File: config.mk
export PLATFORM = asap7
export DESIGN_NAME = button_conditioner
export DESIGN_NICKNAME = d
export VERILOG_FILES = /design/src/rtl/button_conditioner.sv
export SDC_FILE = /design/constraint.sdc
export NUM_CORES = 1
export LEC_CHECK = 0
export ABC_AREA = 1
export BUFFER_PORTS_ARGS = -buffer_cell BUFx2_ASAP7_75t_R
export CORE_ASPECT_RATIO = 1.5
export CORE_MARGIN = 0.75
export CORE_UTILIZATION = 35
export CORNER = TC
export CTS_CLUSTER_DIAMETER = 25
export DETAILED_ROUTE_END_ITERATION = 7
export GPL_TIMING_DRIVEN = 0
export PLACE_DENSITY = 0.6
export SLEW_MARGIN = 40
export SYNTH_ARGS = -nofsm -noshare
export SYNTH_HDL_FRONTEND = slang
export SYNTH_SLANG_ARGS = --single-unit
File: constraint.sdc
# times in ps, capacitances in fF
create_clock -name clk -period 570 [get_ports clk]
set_input_delay 57 -clock clk [delete_from_list [all_inputs] [get_ports clk]]
set_output_delay 57 -clock clk [all_outputs]
set_load 0.5 [all_outputs]
File: src/rtl/button_conditioner.sv
// Pushbutton front end: two-flop synchroniser, bounce-rejecting FSM, registered
// level plus one-cycle press/release/long-press strobes and a wrapping press count.
module button_conditioner #(
  parameter int unsigned DEBOUNCE_CYCLES = 1_000_000,
  parameter int unsigned LONG_CYCLES     = 100_000_000
) (
  input  logic       clk,
  input  logic       rst,
  input  logic       btn_raw,
  output logic       btn_level,
  output logic       press_pulse,
  output logic       release_pulse,
  output logic       long_pulse,
  output logic [7:0] press_cnt
);

  localparam int unsigned DW = $clog2(DEBOUNCE_CYCLES + 1);
  localparam int unsigned HW = $clog2(LONG_CYCLES + 1);
  localparam logic [DW-1:0] DEB_LAST  = DW'(DEBOUNCE_CYCLES - 1);
  localparam logic [HW-1:0] HOLD_LAST = HW'(LONG_CYCLES - 1);

  typedef enum logic [1:0] {
    IDLE        = 2'd0,
    ARM_PRESS   = 2'd1,
    PRESSED     = 2'd2,
    ARM_RELEASE = 2'd3
  } state_t;

  logic          sync1_q, sync2_q;
  state_t        state_q, state_d;
  logic [DW-1:0] deb_q, deb_d;
  logic [HW-1:0] hold_q, hold_d;
  logic          long_done_q, long_done_d;
  logic          level_q, level_d;
  logic          press_q, press_d;
  logic          release_q, release_d;
  logic          long_q, long_d;
  logic [7:0]    cnt_q, cnt_d;

  // Next-state and next-output computation for the debounce FSM and hold timer
  always_comb begin
    state_d     = state_q;
    deb_d       = deb_q;
    hold_d      = hold_q;
    long_done_d = long_done_q;
    level_d     = level_q;
    press_d     = 1'b0;
    release_d   = 1'b0;
    long_d      = 1'b0;
    cnt_d       = cnt_q;

    // The hold timer keeps running through a release glitch (ARM_RELEASE).
    if ((state_q == PRESSED) || (state_q == ARM_RELEASE)) begin
      if (!long_done_q && (hold_q == HOLD_LAST)) begin
        long_d      = 1'b1;
        long_done_d = 1'b1;
      end else if (!long_done_q) begin
        hold_d = hold_q + HW'(1);
      end else begin
        hold_d = hold_q;
      end
    end else begin
      hold_d = hold_q;
    end

    case (state_q)
      IDLE: begin
        level_d = 1'b0;
        if (sync2_q) begin
          state_d = ARM_PRESS;
          deb_d   = '0;
        end else begin
          state_d = IDLE;
        end
      end
      ARM_PRESS: begin
        if (!sync2_q) begin
          state_d = IDLE;
        end else if (deb_q == DEB_LAST) begin
          state_d     = PRESSED;
          level_d     = 1'b1;
          press_d     = 1'b1;
          cnt_d       = cnt_q + 8'd1;
          hold_d      = '0;
          long_done_d = 1'b0;
        end else begin
          deb_d = deb_q + DW'(1);
        end
      end
      PRESSED: begin
        level_d = 1'b1;
        if (!sync2_q) begin
          state_d = ARM_RELEASE;
          deb_d   = '0;
        end else begin
          state_d = PRESSED;
        end
      end
      ARM_RELEASE: begin
        if (sync2_q) begin
          state_d = PRESSED;
        end else if (deb_q == DEB_LAST) begin
          // An accepted release overrides a long threshold landing on the same edge.
          state_d     = IDLE;
          level_d     = 1'b0;
          release_d   = 1'b1;
          long_d      = 1'b0;
          hold_d      = '0;
          long_done_d = 1'b0;
        end else begin
          deb_d = deb_q + DW'(1);
        end
      end
      default: begin
        state_d = IDLE;
        level_d = 1'b0;
      end
    endcase
  end

  // State, synchroniser and registered outputs with synchronous reset
  always_ff @(posedge clk) begin
    if (rst) begin
      sync1_q     <= 1'b0;
      sync2_q     <= 1'b0;
      state_q     <= IDLE;
      deb_q       <= '0;
      hold_q      <= '0;
      long_done_q <= 1'b0;
      level_q     <= 1'b0;
      press_q     <= 1'b0;
      release_q   <= 1'b0;
      long_q      <= 1'b0;
      cnt_q       <= 8'd0;
    end else begin
      sync1_q     <= btn_raw;
      sync2_q     <= sync1_q;
      state_q     <= state_d;
      deb_q       <= deb_d;
      hold_q      <= hold_d;
      long_done_q <= long_done_d;
      level_q     <= level_d;
      press_q     <= press_d;
      release_q   <= release_d;
      long_q      <= long_d;
      cnt_q       <= cnt_d;
    end
  end

  assign btn_level     = level_q;
  assign press_pulse   = press_q;
  assign release_pulse = release_q;
  assign long_pulse    = long_q;
  assign press_cnt     = cnt_q;

endmodule

=== Yosys cells after proc, flatten, opt, wreduce, memory -nomap -nowiden ===
Cells that the tools add are included.

* Register bits: 64
* Bits in latches: 0
* RAM bits: 0
* ROM bits: 0
* Bits of input ports: 3
* Output and inout port bits: 12
* Logic and storage cells: 77
* Memories kept: 0

* $add $sub $neg: 3
* $mul: 0
* Divide/modulo/power cells: 0
* $lt $le $gt $ge: 0
* Equal/unequal tests: 13
* Shift operators: 0
* Muxes and demuxes: 37
* Bitwise gates (word level): 3
* Reduce and logical (&&, ||, !) cells: 10

{| class="wikitable"
|+ Operators with widths
! kind !! count
|-
| 2-to-1 mux 27 bit || 6
|-
| 2-to-1 mux 20 bit || 5
|-
| one-hot mux 20 bit (4 select lines) || 1
|-
| one-hot mux 27 bit (2 select lines) || 1
|-
| adder 27 x 1 -> 27 bit, second input constant || 1
|-
| equality test 27 bit, second input constant || 1
|-
| adder 20 x 1 -> 20 bit, second input constant || 1
|-
| equality test 20 bit, second input constant || 1
|-
| 2-to-1 mux 1 bit || 17
|-
| inequality test 2 bit, second input constant || 5
|-
| adder 8 x 1 -> 8 bit, second input constant || 1
|-
| 2-to-1 mux 2 bit || 4
|-
| one-hot mux 2 bit (4 select lines) || 1
|-
| AND reduction 4 bit || 2
|-
| OR reduction 3 bit || 2
|-
| equality test 2 bit, second input constant || 2
|-
| one-hot mux 1 bit (4 select lines) || 1
|-
| inequality test 3 x 2 -> 1 bit, second input constant || 1
|-
| inequality test 3 bit, second input constant || 1
|-
| NOT 1 bit || 3
|-
| AND reduction 3 bit || 1
|-
| equality test 2 x 1 -> 1 bit, second input constant || 1
|-
| zero test 2 bit || 1
|-
| inequality test 2 x 1 -> 1 bit, second input constant || 1
|-
| 5 further kinds || 5
|}

=== Longest topological paths before layout ===
Gate-level depths: netlist of the first run.

* Depth after elaboration: 7
* Gate-level depth with buffers: 11
* Depth with buffers taken out: 10

=== Least setup slack after synthesis of the first run ===
No wires, ideal clock.

* Kind: register to register
* Start point: register hold_q[4]
* End point: register hold_q[9]
* Library setup time: 14.5 ps
* Arrival time: 290.4 ps
* Data required time: 555.5 ps
* Path slack: 265.1 ps
* Cell stages (with the launch flop): 11
* Path buffers: 0
* Cells stage by stage: DFFHQNx1 > NOR2x2 > AND2x4 > NAND2x2 > INVx3 > AND2x4 > INVx2 > OAI21x1 > NOR2x2 > NOR2x1 > AND2x4

* Longest elaborated chain between the ends: 7
* Elaborated cells on any way between the ends: 10
* Classes of those cells: 1 x add/sub; 1 x eq/ne; 7 x mux; 1 x reduce/logical

{| class="wikitable"
|+ RTL lines
! element !! RTL line !! source
|-
| start, declared || 32 || <nowiki>logic [HW-1:0] hold_q, hold_d;</nowiki>
|-
| start signal, assigned || 140 || <nowiki>hold_q <= hold_d;</nowiki>
|-
| adder 27 x 1 -> 27 bit or equality test 27 bit (tied branches) || 58, 54 ||
|-
| 2-to-1 mux 27 bit or logical AND 1 bit (tied branches) || 57, 54 ||
|-
| 2-to-1 mux 27 bit (*) || 54 || <nowiki>if (!long_done_q && (hold_q == HOLD_LAST)) begin</nowiki>
|-
| 2-to-1 mux 27 bit (*) || 53 || <nowiki>if ((state_q == PRESSED) || (state_q == ARM_RELEASE)) begin</nowiki>
|-
| 2-to-1 mux 27 bit || 79, 102 ||
|-
| 2-to-1 mux 27 bit, on equally long branches || 100, 77 ||
|-
| one-hot mux 27 bit (2 select lines) (*) || 66 || <nowiki>case (state_q)</nowiki>
|}

Every way passes the cells marked *; elsewhere a longest branch is shown, timed or not.
A chain may end at the register's enable or synchronous reset.

=== Worst setup path in the final report of the first run ===
* Start point: register hold_q[4]
* End point: register hold_q[13]

The elaborated chain is that of the path after synthesis.

==> results of run 1 <==
-- synthesized netlist by cell type, drive strengths merged --
cell type  number  area [sq um]
AOI211          2         0.350
AND3           26          2.27
OR4             3         0.306
AOI22           1         0.146
NAND3          11          1.76
BUF            10         0.787
AND2           35          3.35
AND5            3         0.350
NOR3            6          1.09
INV            84          3.78
NOR2           73          6.85
AOI21          26          3.03
AO21           11         0.962
AND4           21          2.14
NAND2          57          5.28
OA21           11          1.12
OR2             4         0.350
XOR2            8          1.28
OR3             8         0.700
OAI21          24          2.80
DFFHQN         64          18.7
-- worst max-delay path by stage --
stage,slack [ps],start,to,cells after the start
2_1_floorplan,265,hold_q[4],hold_q[9],10
3_3_place_gp,243,deb_q[3],deb_q[11],9
3_5_place_dp,241,hold_q[4],hold_q[9],10
4_1_cts,239,hold_q[4],hold_q[13],10
5_1_grt,228,hold_q[4],hold_q[13],10
6_report,241,hold_q[4],hold_q[13],10
-- power by group --
group / internal [mW] / switching [mW] / leakage (nW)
logic: 0.00287 / 0.00696 / 38.1
registers: 0.132 / 0.000202 / 14.0
clock network: 0.0558 / 0.0483 / 2.28
-- through the flow --
step	instance area [sq um]	hold WS [ps]	worst slack [ps]
3_3_place_gp	61.7	49.6	243
3_5_place_dp	61.7	49.5	241
2_1_floorplan	57.4	48.9	265
4_1_cts	63.5	12.2	239
5_1_grt	63.5	10.6	228
6_report	63.5	13.8	241
-- state kept, by name (all words and copies together), names as in the netlist --
name and count:
release_pulse 1, btn_level 1, state_q 2, press_cnt 8
sync1_q 1, sync2_q 1, deb_q 20, press_pulse 1
long_pulse 1, long_done_q 1, hold_q 27
-- cell type report --
| cell class | instances | area share, % |
|---|---|---|
| plain buffers | 10 | 1.24 |
| clock buffers | 14 | 2.71 |
| clock inverters | 1 | 0.115 |
| inverters | 84 | 5.94 |
| multi-input cells | 330 | 53.8 |
| flip-flops and latches | 64 | 29.4 |
| well taps | 114 | 5.23 |
| repair buffers | 14 | 1.61 |
-- metal layers --
| metal | routed length (um) | share of wire (%) | vias up |
|---|---|---|---|
| M2 | 380 | 38 | 2053 |
| M5 | 21 | 2.1 | 0 |
| M6 | 0 | 0 | 0 |
| M7 | 0 | 0 | - |
| M1 | - | - | 1607 |
| M4 | 36 | 3.6 | 28 |
| M3 | 551 | 56 | 85 |
-- critical path: stages (launching register included) --
cell	delay, ps
DFFHQNx1	72
NOR2x2	22
AND2x4	25
NAND2x2	13
INVx3	11
AND2x4	21
INVx2	7
OAI21x1	70
NOR2x2	35
NOR2x1	18
AND2x4	21
-- logic make-up after synthesis --
family / after synthesis / share of synthesized area, %
flops: 64 / 32.5
xor+xnor: 8 / 2.24
buf+inv: 94 / 7.95
simple gates: 247 / 42.6
compound gates: 75 / 14.7
==> summary.md, run 1 <==
| Metric | Value |
|---|---|
| Status | `finished, final reports clean` |
| Mapped Avg Cell Area | `between 0.1 and 0.15 sq um` |
| Tcrit/Tclk final | `roughly 58%` |
| Row count | `between 50 and 60` |
| Clock buffer count from CTS | `9` |
| Seq/Total Area, Yosys | `between 30% and 40%` |
| DR WL/cell | `about 1.6 um` |
| Input/output buffers | `14` |
| Placed wire-length estimate | `783 um` |
| Post-CTS sizing | `0` |
| # DRC | `0` |
| Placed insts | `616` |
| Top Ports | `15` |
| Die Wd | `between 10 and 15 um` |
| Pwr Total | `around 0.25 mW` |
| Global-route wire length before repair | `1670 um` |
| R2R Setup Slk | `around 240 ps` |
| Slew Viols, Final | `0` |
| Number of synthesized register bits | `64` |
| R2R cell count | `10` |
| # nets final | `~520` |
| Critical-path maximum fanout | `9` |
| Hold Path End | `sync1_q` |
| Die Ht | `17.2 um` |
| Starting DRT DRC Count | `66` |
| WP data required | `between 600 and 700 ps` |
| CTS clk-pin slew, worst paths | `approximately 22 ps` |
| Setup crit end kind | `flop` |
| Hold depth | `2` |
| Gpl congestion | `between 0.5 and 0.6` |
| Hold wc startpoint | `btn_raw` |
| Gr ovfl total | `0` |
| Max Clk Rate | `3040 MHz` |
| Cells after synthesis | `488` |
| Area of the multi-input gates | `between 30 and 40 sq um` |
| Worst clock skew | `between 3 and 4 ps` |
| Post-Syn Nets | `~490` |
| Clk sinks | `64` |
| GRT busiest layer | `M3` |
| Most common cell after layout, fill and taps aside | `INVx1` |
| Vias in the first global route | `3,721` |
| Drt pass-1 iters | `2` |
| LEAKAGE | `54.3 nW` |
| Post-Layout Cell Count | `between 600 and 700` |
| Worst Path Arrival | `between 300 and 400 ps` |
| Startpoint types | `flop` |
| CTS tree | `built` |
| Synth warn | `1` |
| # setup viols final | `0` |
| Final hold viol count | `0` |
| Buffer count from post-CTS setup fixing | `0` |
| Final core utilization | `about two fifths` |
| Post-Route WL | `around 1000 um` |
| Antenna diodes | `0` |
| Pin count of the biggest net entering global routing | `11` |
| Post-synth cell types | `28` |
| Pwr Density | `between 3000 and 4000 nW/um^2` |
| Clk buf depth | `2` |
| End of the worst register-to-register path | `hold_q[13]` |
| GR Util M2 | `13.1%` |
| M4 usage | `~1.4%` |
| Filler cells | `797` |
| Relative max-transition margin | `52.3%` |
| Share of cells above drive strength 1 | `about 23%` |
| H-tree Lvls | `3` |
| Unrepaired setup endpoints after global routing | `no` |
| Clock root buffer | `BUFx4` |
| Area delta synth->final | `10.7%` |
| Hold_buf cts | `0` |
| Final TNS setup | `0 ps` |
| Vias post-DR | `around 3,800` |
| Cell Area, Synth | `57.4 sq um` |
| Tightest Pin Transition | `around 150 ps` |
| Die ar. | `around 200 sq um` |
| Detail Route Antenna Nets | `0` |
| Most frequent cells in the layout | `INVx1 (78), NOR2x1 (65), DFFHQNx1 (64), NAND2x1 (52), AND2x2 (30)` |
| Core area | `about 160 sq um` |
| GR Layer Usage M3 | `around 14%` |
| Worst-Skew Late Latency | `63 ps` |
| Worst IR Drop VDD | `1.13 mV` |
| Worst r2r src | `hold_q[4]` |
| DR vias/cell | `between 5 and 6` |
| Max Cap Violations | `0` |
| Critical path class | `flop to flop` |
| GR Util All Layers | `under 10%` |
| Hold Crit Class | `input port to flop` |
| Final Critical Period | `about 330 ps` |
| Initial core utilization | `between 30 and 40%` |
| Register Area | `between 15 and 20 sq um` |
Power figures use the tool's default switching activity.
==> run 2: changes to the inputs <==
Settings changed: ABC_AREA 1 to 0, PLACE_DENSITY 0.6 to 0.61.
Clock period 570 ps to 330 ps, I/O delays scaled along.
==> summary.md, run 2 <==
| Metric | Value |
|---|---|
| Top Ports | `15` |
| Status | `finished, final reports clean` |
| Max reg flops | `27` |
| Setup ws final | `between 5 and 6 ps` |
| H-tree Lvls | `3` |
| Clk sinks | `between 60 and 70` |
| End of the worst register-to-register path | `hold_q[23]` |
| Worst IR Drop VDD | `around 1.8 mV` |
| Die Wd | `approximately 11 um` |
| DR vias/cell | `about 6` |
| Cell with the largest stage delay on the worst path | `DFFHQNx1` |
| Critical path class | `flop to flop` |
| CP most frequent cell | `OR4x1` |
| Placed wire-length estimate | `563 um` |
| Area delta synth->final | `18.4%` |
| Input/output buffers | `14` |
| Initial core utilization | `a little over a third` |
| Die Ht | `15.3 um` |
| Core area | `between 100 and 150 sq um` |
| R2R cell count | `7` |
| Slew Viols, Final | `0` |
| # nets final | `396` |
| # setup viols final | `0` |
| Placement Setup Slack | `-30.9 ps` |
| Top cells by area, synth | `DFFHQNx1 (42%), OR3x1 (7.6%), OAI21x1 (5.7%), AND3x1 (5.5%), NAND2x1 (5.5%)` |
| Most numerous cell in the Yosys netlist | `DFFHQNx1` |
| Hold WS | `4.96 ps` |
| Vias post-DR | `3,077` |
| Hold wc startpoint | `btn_raw` |
| WP data required | `about 380 ps` |
| WP buf/inv | `1` |
| Pin count of the biggest net entering global routing | `11` |
| Clock buffer count from CTS | `9` |
| LEAKAGE | `between 50 and 60 nW` |
| # DRC | `0` |
| Relative max-transition margin | `81.6%` |
| FFs w/ async S/R, synth | `0%` |
| Commonest cells in the netlist | `DFFHQNx1 (64), OR3x1 (39), AND3x1 (28), NAND2x1 (28), INVx1 (24)` |
| M4 usage | `approximately 1.7%` |
| Filler cells | `659` |
| Sequential share of power | `55.4%` |
| Starting DRT DRC Count | `70` |
| Most frequent cells in the layout | `DFFHQNx1 (64), OR3x1 (38), BUFx2 (30), BUFx3 (30)` |
| Final TNS setup | `0 ps` |
| Gpl congestion | `0.559` |
| Mapped Avg Cell Area | `about 0.13 sq um` |
| Die ar. | `around 160 sq um` |
| Unrepaired setup endpoints after global routing | `yes` |
| Worst Path Arrival | `376 ps` |
| Clk buf depth | `2` |
| Startpoint types | `flop` |
| Post-synth cell types | `29` |
| Seq/Total Area, Yosys | `41.8%` |
| Gr ovfl total | `0` |
| Pwr Density | `around 7800 nW/um^2` |
| Clk pwr share | `42.0%` |
| Final hold viol count | `0` |
| Post-Route WL | `roughly 800 um` |
| GR Util All Layers | `~6.3%` |
| Antenna diodes | `0` |
| CP Capture Point | `hold_q[23]` |
| Max Cap Violations | `0` |
| Worst path depth | `7` |
| Top delay family on crit path | `simple AND/OR/NAND/NOR gates` |
| Critical-path maximum fanout | `7` |
| Post-Syn Nets | `about 340` |
| Most common cell after layout, fill and taps aside | `DFFHQNx1` |
| GR Layer Usage M3 | `between 10 and 15%` |
| Max Clk Rate | `~3100 MHz` |
| GR Util M2 | `approximately an eighth` |
| Worst-path cell chain | `OR4x1 > OR4x1 > OR5x1 > BUFx3 > OR4x1 > XOR2x2 > AND2x2` |
| Number of synthesized register bits | `64` |
| Final Critical Period | `about 320 ps` |
| Setup crit end kind | `flop` |
| Internal power | `0.324 mW` |
| GRT busiest layer | `M3` |
| Most area-hungry cell type in the Yosys netlist | `DFFHQNx1` |
| Sw Share | `between 20 and 25%` |
| Worst-Skew Late Latency | `63 ps` |
| Row count | `51` |
| Switch Pwr | `around 0.089 mW` |
| Synth Flop Type | `DFFHQNx1` |
| Area share of the largest cell type after synthesis | `41.8%` |
| Clock root buffer | `BUFx4` |
| Cell Area, Synth | `44.7 sq um` |
| Gate power share | `~2.6%` |
| CTS clk-pin slew, worst paths | `between 20 and 25 ps` |
| Crit path largest cell delay | `about 61 ps` |
| Most flop-heavy register | `hold_q` |
| Share of cells above drive strength 1 | `34.5%` |
| DR WL/cell | `about 1.6 um` |
| Tcrit/Tclk final | `98.3%` |
| Global-route wire length before repair | `roughly 1300 um` |
| R2R Setup Slk | `just under 6 ps` |
| Drt pass-1 iters | `4` |
| Vias in the first global route | `3,064` |
| Worst clock skew | `about 4.1 ps` |
| Tightest Pin Transition | `59.0 ps` |
| CTS tree | `built` |
| Synth warn | `1` |
| Hold Crit Class | `input port to flop` |
| Detail Route Antenna Nets | `0` |
| Crit path from | `hold_q[13]` |
| Worst r2r src | `hold_q[13]` |
| Cells after synthesis | `340` |
-- run 2: kinds of logic after synthesis --
family,after synthesis,share of synthesized area [%]
compound gates,47,11.9
buf+inv,43,5.68
xor+xnor,13,4.70
simple gates,173,36.0
flops,64,41.8
-- run 2: worst min-delay path by stage --
stage,cells past startpoint,slack (ps),endpoint
6_report,3,5,sync1_q
5_1_grt,3,2,sync1_q
4_1_cts,3,3,sync1_q
3_3_place_gp,1,49,sync2_q
2_1_floorplan,1,39,sync1_q
3_5_place_dp,1,49,sync2_q
-- run 2: worst register-to-register path, delay by kind of cell, from the launching register on --
kind / cells / stage delay (ps)
flops: 1 / 61
buf+inv: 1 / 26
xor+xnor: 1 / 35
simple gates: 5 / 192
-- run 2: per-layer routing --
layer,wire length (um),share of wire [%]
M2,286,36
M3,454,57
M4,35,4.4
M5,23,2.9
M6,0,0
M7,0,0
-- run 2: power by group through the flow --
stage,Clock (mW),Combinational (mW),Sequential (mW)
after global routing,0.184,0.0114,0.229
final,0.174,0.0107,0.229
after detailed placement,0,0.0105,0.239
after floorplan,0,0.00838,0.239
after global placement,0,0.0106,0.239
after CTS,0.176,0.0108,0.229
-- run 2: per-stage QoR --
stage	power, mW	std cells	instance area [sq um]	utilization (%)
2_1_floorplan	0.247	340	44.7	-
3_3_place_gp	0.249	456	48.7	38.5
3_5_place_dp	0.249	456	48.7	38.5
4_1_cts	0.416	488	51.9	41.1
5_1_grt	0.424	499	52.9	41.9
6_report	0.413	499	52.9	41.9
-- run 2: final cells by class --
class	count	area, sq um	share of cell area, %
clock inverters	1	0.0729	0.138
inverters	24	1.06	2.01
repair buffers	43	3.54	6.70
flip-flops and latches	64	18.7	35.3
plain buffers	18	1.41	2.67
well taps	102	2.97	5.62
multi-input cells	233	23.5	44.4
clock buffers	14	1.68	3.17
-- run 2: timing repair --
action                                  CTS  global route
endpoints found under the setup margin    9             5
pin swaps                                 3             6
setup buffers                            16            12
endpoints found under the hold margin     1             0
hold buffers                              1             0
gates resized for setup                   1             1
==> run 3: changes to the inputs <==
Settings changed: CORE_MARGIN 0.75 to 1, MAX_ROUTING_LAYER from default to M5.
==> summary.md, run 3 (synthesis gave the netlist of run 2 again) <==
| Metric | Value |
|---|---|
| Status | `finished, final reports clean` |
| Core area | `between 100 and 150 sq um` |
| Unrepaired setup endpoints after global routing | `no` |
| Vias post-DR | `a little over 3,000` |
| Final hold viol count | `0` |
| DR WL/cell | `about 1.6 um` |
| Cell with the largest stage delay on the worst path | `DFFHQNx1` |
| Critical path class | `flop to flop` |
| Clock buffer count from CTS | `9` |
| Placed inst area | `between 40 and 50 sq um` |
| # setup viols final | `0` |
| LEAKAGE | `~53 nW` |
| Max Clk Rate | `about 3100 MHz` |
| Starting DRT DRC Count | `86` |
| Input/output buffers | `14` |
| Top delay family on crit path | `simple AND/OR/NAND/NOR gates` |
| Worst-Skew Late Latency | `~63 ps` |
| Clk sinks | `between 60 and 70` |
| Critical-path maximum fanout | `7` |
| CTS tree | `built` |
| Tightest Pin Transition | `approximately 61 ps` |
| Global-route wire length before repair | `around 1300 um` |
| Crit path largest cell delay | `roughly 66 ps` |
| Drt pass-1 iters | `3` |
| Worst Path Arrival | `377 ps` |
| # nets final | `between 300 and 400` |
| Pin count of the biggest net entering global routing | `12` |
| Top Ports | `15` |
| Die ar. | `between 150 and 200 sq um` |
| Gr ovfl total | `0` |
| Pwr Total | `approximately 0.47 mW` |
| GR Util All Layers | `under 10%` |
| Hold depth | `3` |
| Worst-path cell chain | `OR5x1 > OR2x2 > OR5x1 > BUFx3 > OR5x1 > XNOR2x1 > AND2x4` |
| Row count | `50` |
| Worst IR Drop VDD | `between 2 and 3 mV` |
| Startpoint types | `flop` |
| Hold Path End | `sync1_q` |
| Hold WS | `3.70 ps` |
| Hold wc startpoint | `btn_raw` |
| Tcrit/Tclk final | `slightly below 100%` |
| # DRC | `0` |
| Max reg flops | `27` |
| Post-Layout Cell Count | `498` |
| WP data required | `381 ps` |
| Clock root buffer | `BUFx4` |
| Pwr Density | `8840 nW/um^2` |
| Antenna diodes | `0` |
| Detail Route Antenna Nets | `0` |
| H-tree Lvls | `3` |
| Setup crit end kind | `flop` |
| Vias in the first global route | `around 3,000` |
| Final Critical Period | `326 ps` |
| Die Wd | `~11 um` |
| Gpl congestion | `0.551` |
| Most common cell after layout, fill and taps aside | `DFFHQNx1` |
| Die Ht | `approximately 16 um` |
| WP buf/inv | `1` |
| Most frequent cells in the layout | `DFFHQNx1 (64), OR3x1 (38), BUFx2 (31), BUFx3 (29)` |
| CTS clk-pin slew, worst paths | `approximately 23 ps` |
| Max Cap Violations | `0` |
| Filler cells | `630` |
| DR vias/cell | `a little over 6` |
| Share of cells above drive strength 1 | `34.7%` |
| Placed wire-length estimate | `about 550 um` |
| Final instance area | `53.6 sq um` |
| Initial core utilization | `36.1%` |
| Worst clock skew | `4.21 ps` |
| End of the worst register-to-register path | `hold_q[26]` |
| Placed insts | `between 400 and 500` |
| Hold Crit Class | `input port to flop` |
| Slew Viols, Final | `0` |
| R2R Setup Slk | `roughly 3.9 ps` |
| Worst r2r src | `hold_q[1]` |
| Relative max-transition margin | `between 80 and 90%` |
| Post-Route WL | `779 um` |
| CP most frequent cell | `OR5x1` |
| Most flop-heavy register | `hold_q` |
| Area delta synth->final | `20.0%` |
| Clk buf depth | `2` |
| R2R cell count | `7` |
run 3: routing by layer:
layer,GRT usage [%],up-vias,routed length [um]
M7,-,-,0
M6,-,0,0
M5,2.37,0,28
M4,1.36,27,24
M3,12.7,70,434
M2,10.9,1652,292
M1,-,1301,-
run 3: stage by stage:
step	util [%]	setup WS [ps]	setup TNS, ps
after global placement	39.2	-32.8	-153
after floorplan	-	-15.3	-37.2
final	43.3	3.87	0
after CTS	42.6	0.496	0
after global routing	43.3	0.228	0
after detailed placement	39.2	-32.9	-164
run 3: power breakdown:
part / total, mW / switching [mW] / internal, mW
Sequential: 0.229 / 0.000167 / 0.229
Combinational: 0.0107 / 0.00711 / 0.00353
Clock: 0.235 / 0.0882 / 0.146
run 3: how the worst max path moves through the flow:
| stage | from | endpoint | depth (start not counted) |
|---|---|---|---|
| after floorplan | deb_q[0] | deb_q[16] | 7 |
| after global placement | deb_q[0] | deb_q[16] | 7 |
| after detailed placement | deb_q[0] | deb_q[16] | 7 |
| after CTS | deb_q[4] | deb_q[16] | 7 |
| after global routing | hold_q[14] | hold_q[26] | 7 |
| final | hold_q[1] | hold_q[26] | 7 |
run 3: what timing repair did:
action,4_1_cts,5_1_grt
hold endpoints to repair,1,0
endpoints found under the setup margin,9,4
resized for setup,1,2
hold buffers,1,0
pin swaps,4,3
setup buffers,18,9
run 3: worst register-to-register path: stages (launching register included):
cell      delay (ps)
DFFHQNx1          66
OR5x1             48
OR2x2             36
OR5x1             48
BUFx3             23
OR5x1             56
XNOR2x1           17
AND2x4            21
run 3: final cells by class:
class | instances | area, sq um | area share, %
Multi-Input combinational cell | 233 | 23.5 | 43.8
Timing Repair Buffer | 42 | 3.46 | 6.45
Clock inverter | 1 | 0.0729 | 0.136
Clock buffer | 15 | 2.43 | 4.54
Tap cell | 100 | 2.92 | 5.44
Sequential cell | 64 | 18.7 | 34.8
Inverter | 24 | 1.08 | 2.01
Buffer | 19 | 1.49 | 2.77
